File: src/rtl/key_debounce.sv
// Debounces 12 piano key inputs and priority-encodes the highest active key into a note code.
// Optional macro KEY_DEBOUNCE_LATCH_EN keeps the last valid note after all keys are released.
module key_debounce #(
  parameter int TICK_DIV = 1000,
  parameter int SAMPLES  = 4
) (
  input  logic        clk,
  input  logic        rst,
  input  logic [11:0] keys_raw,
  output logic [11:0] keys_db,
  output logic [3:0]  note,
  output logic        note_valid,
  output logic        press
);

  logic [11:0]        sync1;
  logic [11:0]        sync2;
  logic [15:0]        cnt;
  logic               tick;
  logic [SAMPLES-1:0] hist     [12];
  logic [SAMPLES-1:0] hist_new [12];
  logic [11:0]        agree;
  logic [3:0]         enc;
  logic               enc_valid;

  always_ff @(posedge clk) begin
    if (rst) begin
      sync1 <= '0;
      sync2 <= '0;
    end else begin
      sync1 <= keys_raw;
      sync2 <= sync1;
    end
  end

  assign tick = (cnt == 16'(TICK_DIV - 1));

  always_ff @(posedge clk) begin
    if (rst)       cnt <= '0;
    else if (tick) cnt <= '0;
    else           cnt <= cnt + 16'd1;
  end

  // The new sample is included in the agreement test, so a key flips on the
  // same tick that completes a run of SAMPLES identical samples.
  always_comb begin
    for (int i = 0; i < 12; i++) begin
      hist_new[i] = {hist[i][SAMPLES-2:0], sync2[i]};
      agree[i]    = (&hist_new[i]) | ~(|hist_new[i]);
    end
  end

  always_ff @(posedge clk) begin
    if (rst) begin
      for (int i = 0; i < 12; i++) hist[i] <= '0;
      keys_db <= '0;
    end else if (tick) begin
      for (int i = 0; i < 12; i++) begin
        hist[i] <= hist_new[i];
        if (agree[i]) keys_db[i] <= sync2[i];
      end
    end
  end

  // Ascending scan so the highest set key wins.
  always_comb begin
    enc = 4'hF;
    for (int i = 0; i < 12; i++) begin
      if (keys_db[i]) enc = 4'(11 - i);
    end
    enc_valid = |keys_db;
  end

  always_ff @(posedge clk) begin
    if (rst) begin
      note       <= 4'hF;
      note_valid <= 1'b0;
      press      <= 1'b0;
    end else begin
      press <= enc_valid && (enc != note);
      if (enc_valid) begin
        note       <= enc;
        note_valid <= 1'b1;
      end else begin
`ifdef KEY_DEBOUNCE_LATCH_EN
        note       <= note;
        note_valid <= note_valid;
`else
        note       <= 4'hF;
        note_valid <= 1'b0;
`endif
      end
    end
  end

endmodule

File: config.mk
export PLATFORM = asap7
export DESIGN_NAME = key_debounce
export DESIGN_NICKNAME = d
export VERILOG_FILES = /design/src/rtl/key_debounce.sv
export SDC_FILE = /design/constraint.sdc
export NUM_CORES = 1
export LEC_CHECK = 0
export BUFFER_PORTS_ARGS = -buffer_cell BUFx2_ASAP7_75t_R
export CAP_MARGIN = 20
export CORE_MARGIN = 1
export CORE_UTILIZATION = 45
export CORNER = TC
export DETAILED_ROUTE_END_ITERATION = 10
export GPL_TIMING_DRIVEN = 0
export SLEW_MARGIN = 20
export SYNTH_ARGS = -nofsm -noshare
export SYNTH_HDL_FRONTEND = slang
export SYNTH_SLANG_ARGS = --single-unit
File: constraint.sdc
# times in ps, capacitances in fF
create_clock -name clk -period 790 [get_ports clk]
set_input_delay 158 -clock clk [delete_from_list [all_inputs] [get_ports clk]]
set_output_delay 158 -clock clk [all_outputs]
set_load 2 [all_outputs]
Yosys cells after proc, flatten, opt, wreduce, memory -nomap -nowiden
Memories as Yosys holds them, arrays and structs flattened.
Cells that the tools add are included.
{"block": "word_totals", "mem_bits_rw": 48, "memories": 1, "inputBits": 14, "out_inout_bits": 18, "elab_cells": 129, "ff_bits": 58}
{"name": "hist", "words": 12, "width": 4, "read_ports": 12, "rd_clocked_by_memory_dff": 0, "write_ports": 12, "line_no": "20", "rtl": "logic [SAMPLES-1:0] hist [12];"}
{"block": "op_classes", "eq_ne": 2, "n_bitwise": 37, "add_sub_neg": 1, "reduce_logical": 40, "mux": 30}
{"operator": "4-bit 2-to-1 mux", "n": 23}
{"operator": "4-bit AND reduction", "n": 12}
{"operator": "4-bit OR reduction", "n": 12}
{"operator": "1-bit bitwise OR", "n": 24}
{"operator": "2-bit AND reduction", "n": 12}
{"operator": "16-bit by 1-bit adder with 16-bit output, second input constant", "n": 1}
{"operator": "16-bit by 10-bit equality test with 1-bit output, second input constant", "n": 1}
{"operator": "1-bit NOT", "n": 13}
{"operator": "12-bit OR reduction", "n": 1}
{"operator": "1-bit 2-to-1 mux", "n": 6}
{"operator": "4-bit inequality test", "n": 1}
{"operator": "2-bit OR reduction", "n": 2}
{"operator": "3-bit 2-to-1 mux", "n": 1}
{"operator": "1-bit logical AND", "n": 1}

Logic depth before layout (Yosys ltp)
Gate-level depths: netlist (run 1).
{"block": "logic_depth", "depth_word": 14, "ltp_mapped": 7, "depth_no_buf": 6}

Least setup slack after synthesis (run 1)
Ideal clock, no wire load.
{"block": "synth_timing", "path_type": "input-to-reg", "start": "input rst", "end": "register cnt[10]", "n_path_buf": 2, "t_arrival_ps": 293.1, "stages": 5, "required_ps": 769.7, "setup_ps": 20.3, "path_slack_ps": 476.5, "path_cell_list": "BUFx2 > INVx1 > AND2x2 > BUFx2 > AND3x1"}
{"block": "synth_via", "elab_chain_len": 1}
{"element": "start: declaration", "line_no": "8", "rtl": "input logic rst,"}
{"element": "2-bit OR reduction (no source line)"}
{"element": "end signal: assignment", "line_no": "41", "rtl": "else cnt <= cnt + 16'd1;"}
{"element": "end: declaration", "line_no": "18", "rtl": "logic [15:0] cnt;"}
No other way between the ends.
A chain may end at the register's enable or synchronous reset.

Worst setup path in the final report (run 1)
{"block": "layout_timing", "start": "register keys_db[8]", "end": "output keys_db[8]"}
{"element": "start: declaration", "line_no": "10", "rtl": "output logic [11:0] keys_db,"}
{"element": "start signal: indexed assignment", "line_no": "60", "rtl": "if (agree[i]) keys_db[i] <= sync2[i];"}
No word-level cell between the ends.

==> results of run 1 <==
==> state kept, by name, summed over array words and instances (netlist names) <==
register	cells
hist	36
cnt	16
keys_db	12
sync1	12
sync2	12
note	4
note_valid	1
press	1
==> final timing paths <==
| path | start | end | slack [ps] | cells past startpoint |
|---|---|---|---|---|
| setup / recovery | keys_db[8] | keys_db[8] | 454 | 2 |
| hold / removal | sync1[10] | sync2[10] | 43 | 1 |
| hold reg to reg | sync1[10] | sync2[10] | 43 | 1 |
| setup reg to reg | cnt[7] | keys_db[5] | 474 | 6 |
==> layout by cell type (no fill, tap or decap), types with 4 or more instances in the layout <==
cell type | Yosys | layout
BUFx3 | 4 | 4
INVx1 | 63 | 63
NOR2x1 | 13 | 13
BUFx2 | 14 | 46
INVx2 | 9 | 9
AO21x1 | 4 | 4
BUFx4 | 0 | 9
OR2x2 | 6 | 6
AO221x1 | 13 | 13
NAND2x1 | 51 | 51
AND2x2 | 17 | 17
OR5x1 | 14 | 14
OR3x1 | 8 | 8
OA211x2 | 41 | 41
DFFHQNx1 | 94 | 94
AND3x1 | 13 | 13
AND4x1 | 18 | 18
==> worst register-to-register path: stages (launching register included) <==
cell      delay [ps]
DFFHQNx1          68
OR5x1             66
OR3x1             49
BUFx6f            30
OR5x1             49
AO221x1           35
INVx2              8
==> layout make-up <==
class	count	area [µm²]	area share, %
timing repair buffer	30	2.187	3.601
sequential	94	27.41	45.14
tap	80	2.333	3.842
buffer	20	1.662	2.737
clock inverter	2	0.1458	0.2401
clock buffer	13	1.706	2.809
multi-input combinational	214	22.00	36.23
inverter	72	3.281	5.402
==> layer usage <==
layer  vias to the layer above  part of all wire [%]  global-route usage [%]
M1                        1429                     -                       -
M2                        1835                    44                   16.36
M3                         130                    47                   13.32
M4                          23                   6.8                   3.039
M5                           0                   2.0                   1.780
M6                           0                     0                       0
M7                           -                     0                       0
==> power by group through the flow <==
stage	sequential (mW)	clock (mW)	combinational [mW]
floorplan	0.149	0	0.00556
global placement	0.149	0	0.00749
detailed placement	0.149	0	0.00756
CTS	0.143	0.0887	0.00758
global route	0.143	0.0929	0.00796
finish	0.143	0.0870	0.00749
==> logic make-up (layout without fill, tap and decap cells) <==
family	count (synthesis)	in the layout	synth area share, %
buffers and inverters	92	137	9.093
AOI/OAI and AO/OA	63	63	13.98
DFF	94	94	50.43
xor gates and xnor gates	4	4	1.207
and+or+nand+nor	147	147	25.30
==> per-stage QoR <==
| stage | utilization (%) | cells | total power [mW] |
|---|---|---|---|
| after detailed placement | 49.73 | 510 | 0.1566 |
| after floorplan | - | 400 | 0.1544 |
| after global routing | 51.29 | 525 | 0.2439 |
| final | 51.29 | 525 | 0.2375 |
| after CTS | 51.29 | 525 | 0.2393 |
| after global placement | 49.73 | 510 | 0.1564 |
==> metrics, run 1 <==
Leak 58.76 nW; Post-Syn Instances 400; WL M4 62 µm; weighted congestion at the end of routability-driven global placement 0.5290; share of Yosys cell area claimed by the top area cell type 50.43%; overall routing resource usage 7.010%; Place WS 449.5 ps; largest incremental delay on the critical path 66 ps; total buffers and inverters traversed by the critical path 2; switching share of power 21.21%; synthesized flop and latch total 94; number of sinks on the clock net 94; Initial DRC Count 69; hold bufs inserted after CTS 0; Area growth syn-to-layout 11.72%; number of levels the H-tree was split into 3; main area contributors after synthesis DFFHQNx1, OA211x2, NAND2x1; reported max-cap violation count 0; I/O Pins 32; number of buffers created by CTS 9; fin. max-slew vios 0; number of cell rows 40; cell area after synthesis 54.35 µm²; Power Dens Cells 3911 nW/µm²; final worst-path cycle share 42.53%; die area 168.7 µm²; setup repair after global routing missed its margin false; number of global-route vias before repair 3210; post-route standard cell area excluding fillers 60.73 µm²; M3 wire length 426 µm; most used standard cells in the synthesized netlist DFFHQNx1, INVx1, NAND2x1; Internal Pwr Total 0.1871 mW; cell type with the largest total area after synthesis DFFHQNx1; maximum number of pins on one net before global-route repair 15; routed length per placed instance 1.739 µm; post-detailed-route via-to-cell ratio 6.509; maximum vdd drop 1.937 mV; syn_nets 414; run status finished, final reports clean; clock tree from TritonCTS done; Congestion Overflow GR 0; PnR worst setup slack 454.0 ps; Max Clk Rate 2977 MHz; I/O Buffers 30; P_sw 0.05037 mW; number of DRC violations after detailed routing 0; final antenna diode count 0; Req. time, crit path 632 ps; Initial Utilization 45.91%; ANT nets after route 0; clock transition at the register clock pins on the worst setup and hold paths after CTS 26 ps; Gate power share 3.2%; element type at the critical path end output pin; final layout net count 455; filler instances 613; crit start category flip-flop; setup TNS after final layout 0 ps; final routed wirelength across all metal layers 913 µm; Period minus WS final 336.0 ps; cell breakdown of the critical path INVx1 > BUFx2; share of total power in the clock network 36.6%; biggest fanout along the worst timing path 4; area of the core 118.4 µm²; worst-case hold slack 43.33 ps; Max stage delay cell, worst path DFFHQNx1; Setup violations, final 0; Clk Tree Root Cell BUFx4; count of different cell masters after synthesis 30; DP Area 58.87 µm²; proportion of layout cells with a drive suffix above 1 33.03%; Worst-Margin Slew 65.26 ps; worst relative slew slack 79.61%; share of flip-flops with an asynchronous set or reset 0%; Hold Crit Class flip-flop to flip-flop; Yosys warnings 1; Vert. Die Dim 12.99 µm; Routed M2 length 406 µm; total number of vias 3417; die outline width 12.99 µm; Detail Placement HPWL 647.5 µm; count of cells resized by post-cts repair 0; setup skew after layout 4.942 ps; global-route wire length before repair 1.489 mm; final hold viol count 0; most common cell in the netlist DFFHQNx1; Critical Setup Path Class flip-flop to output pin; flip-flop cell with the highest count after synthesis DFFHQNx1; synthesized area per cell 0.1359 µm²; clock insertion delay at the later pin of the skew report 66 ps; Initial DRT Pass Iterations 3; family of cells with the greatest summed delay on the critical path flip-flops; maximum clock insertion buffer count 2; power share of the sequential group 60.2%; buffer count from post-CTS setup fixing 0; CP arrival 178 ps; share of synthesized area occupied by flip-flops and latches 50.43%
Power figures use the tool's default switching activity.
==> inputs of run 2 (changes only) <==
--- a/config.mk
+++ b/config.mk
@@ -12,6 +12,7 @@
 export CORNER = TC
 export DETAILED_ROUTE_END_ITERATION = 10
 export GPL_TIMING_DRIVEN = 0
+export PLACE_DENSITY = 0.67
 export SLEW_MARGIN = 20
 export SYNTH_ARGS = -nofsm -noshare
 export SYNTH_HDL_FRONTEND = slang
==> constraint.sdc (replaced) <==
# times in ps, capacitances in fF
create_clock -name clk -period 305 [get_ports clk]
set_input_delay 61 -clock clk [delete_from_list [all_inputs] [get_ports clk]]
set_output_delay 61 -clock clk [all_outputs]
set_load 2 [all_outputs]
==> metrics, run 2 (same netlist as run 1, synthesis figures left out) <==
run status finished, final reports clean; Req. time, crit path 358 ps; proportion of layout cells with a drive suffix above 1 35.57%; PnR worst setup slack 7.145 ps; weighted congestion at the end of routability-driven global placement 0.5115; area of the core 118.4 µm²; routed length per placed instance 1.736 µm; Finished Core Util 52.55%; maximum number of pins on one net before global-route repair 15; final layout net count 470; clock transition at the register clock pins on the worst setup and hold paths after CTS 27 ps; I/O Buffers 30; die outline width 12.99 µm; I/O Pins 32; dpl cells 510; Gate power share 3.2%; number of global-route vias before repair 3303; fin. max-slew vios 0; footprint of the multi-input gates 22.02 µm²; Initial DRC Count 98; clock tree from TritonCTS done; switching share of power 20.90%; Congestion Overflow GR 0; Period minus WS final 297.9 ps; maximum clock insertion buffer count 2; hold bufs inserted after CTS 0; top library cells by usage in the layout, fill and taps aside DFFHQNx1, INVx1, NAND2x1; ANT nets after route 0; Internal Pwr Total 0.4954 mW; Leak 62.05 nW; Max Clk Rate 3357 MHz; final routed wirelength across all metal layers 939 µm; reg2reg setup slack 7 ps; number of cell rows 40; Setup violations, final 0; footprint of the flip-flops and latches 27.41 µm²; biggest fanout along the worst timing path 6; CP arrival 351 ps; most common library cell in the layout ignoring fill and taps DFFHQNx1; Finished Layout Cells 541; Clk Tree Root Cell BUFx4; global-route wire length before repair 1.514 mm; Vert. Die Dim 12.99 µm; launching instance or port of the critical path cnt[10]; maximum vdd drop 3.851 mV; power share of the sequential group 59.1%; Area growth syn-to-layout 14.46%; startpoint of the worst register-to-register path cnt[10]; Place WS -8.764 ps; die area 168.7 µm²; Power Dens Cells 10070 nW/µm²; Hold Crit Class input pin to flip-flop; total number of vias 3518; final worst-path cycle share 97.66%; P_sw 0.1309 mW; reported max-cap violation count 0; largest reg by FF count hist; number of DRC violations after detailed routing 0; overall routing resource usage 7.024%; share of total power in the clock network 37.7%; filler instances 585; registers with the most flip-flops hist: 36 flops, cnt: 16 flops; number of levels the H-tree was split into 3; crit start category flip-flop; Initial DRT Pass Iterations 4; setup skew after layout 4.316 ps; flip-flop count of the largest register, all copies and words added 36; CP endpoint keys_db[2]; post-detailed-route via-to-cell ratio 6.503; element type at the critical path end flip-flop; clock insertion delay at the later pin of the skew report 64 ps; Initial Utilization 45.91%; number of buffers created by CTS 9; Worst-Margin Slew 64.11 ps; cell depth of the worst flop-to-flop path 7; Critical Setup Path Class flip-flop to flip-flop; number of sinks on the clock net 94; final hold viol count 0; capturing point of the worst reg2reg path keys_db[2]; Detail Placement HPWL 634.4 µm; worst relative slew slack 79.96%; final antenna diode count 0
## run 2: area by class of cell
cell class | count | share of cell area, %
inverters | 72 | 5.273
clock inverters | 1 | 0.1172
flip-flops and latches | 94 | 44.06
repair buffers | 45 | 5.625
multi-input cells | 214 | 35.39
well taps | 80 | 3.750
clock buffers | 15 | 3.117
plain buffers | 20 | 2.672
## run 2: critical path, cell delays in order, from the launching register on
cell      delay [ps]
DFFHQNx1          66
AND4x1            44
NAND2x1           12
OR3x2             45
BUFx3             29
OR5x1             47
AO221x1           34
INVx2              8
## run 2: metal layers
metal | wire (µm) | GRT usage, %
M4 | 55 | 1.651
M3 | 454 | 13.57
M6 | 0 | 0
M7 | 0 | 0
M5 | 27 | 2.842
M2 | 402 | 16.43
## run 2: what timing repair did
item	4_1_cts	5_1_grt
setup buffers	8	6
pin swaps	4	1
gates cloned	1	0
resized for setup	2	0
endpoints found under the hold margin	0	0
setup endpoints to repair	43	24
## run 2: power groups by stage
| stage | Sequential [mW] | Combinational, mW | Clock [mW] |
|---|---|---|---|
| 6_report | 0.370 | 0.0200 | 0.236 |
| 3_3_place_gp | 0.386 | 0.0193 | 0 |
| 5_1_grt | 0.370 | 0.0211 | 0.250 |
| 4_1_cts | 0.370 | 0.0201 | 0.240 |
| 2_1_floorplan | 0.385 | 0.0143 | 0 |
| 3_5_place_dp | 0.386 | 0.0194 | 0 |
## run 2: metrics by stage
step	power, mW	instance area, µm²	hold slack (ps)	TNS [ps]
detailed placement	0.4053	58.87	45.91	-277.2
floorplan	0.3998	54.35	45.10	0
CTS	0.6297	61.69	9.301	0
finish	0.6264	62.21	10.81	0
global placement	0.4051	58.87	45.63	-212.6
global route	0.6411	62.21	5.797	-0.8800
## run 2: worst min-delay path by stage
stage | from | endpoint | slack [ps] | depth (start not counted)
after floorplan | sync1[10] | sync2[10] | 45 | 1
after global placement | sync1[9] | sync2[9] | 46 | 1
after detailed placement | sync1[5] | sync2[5] | 46 | 1
after CTS | keys_raw[2] | sync1[2] | 9 | 2
after global routing | keys_raw[3] | sync1[3] | 6 | 2
final | keys_raw[9] | sync1[9] | 11 | 2
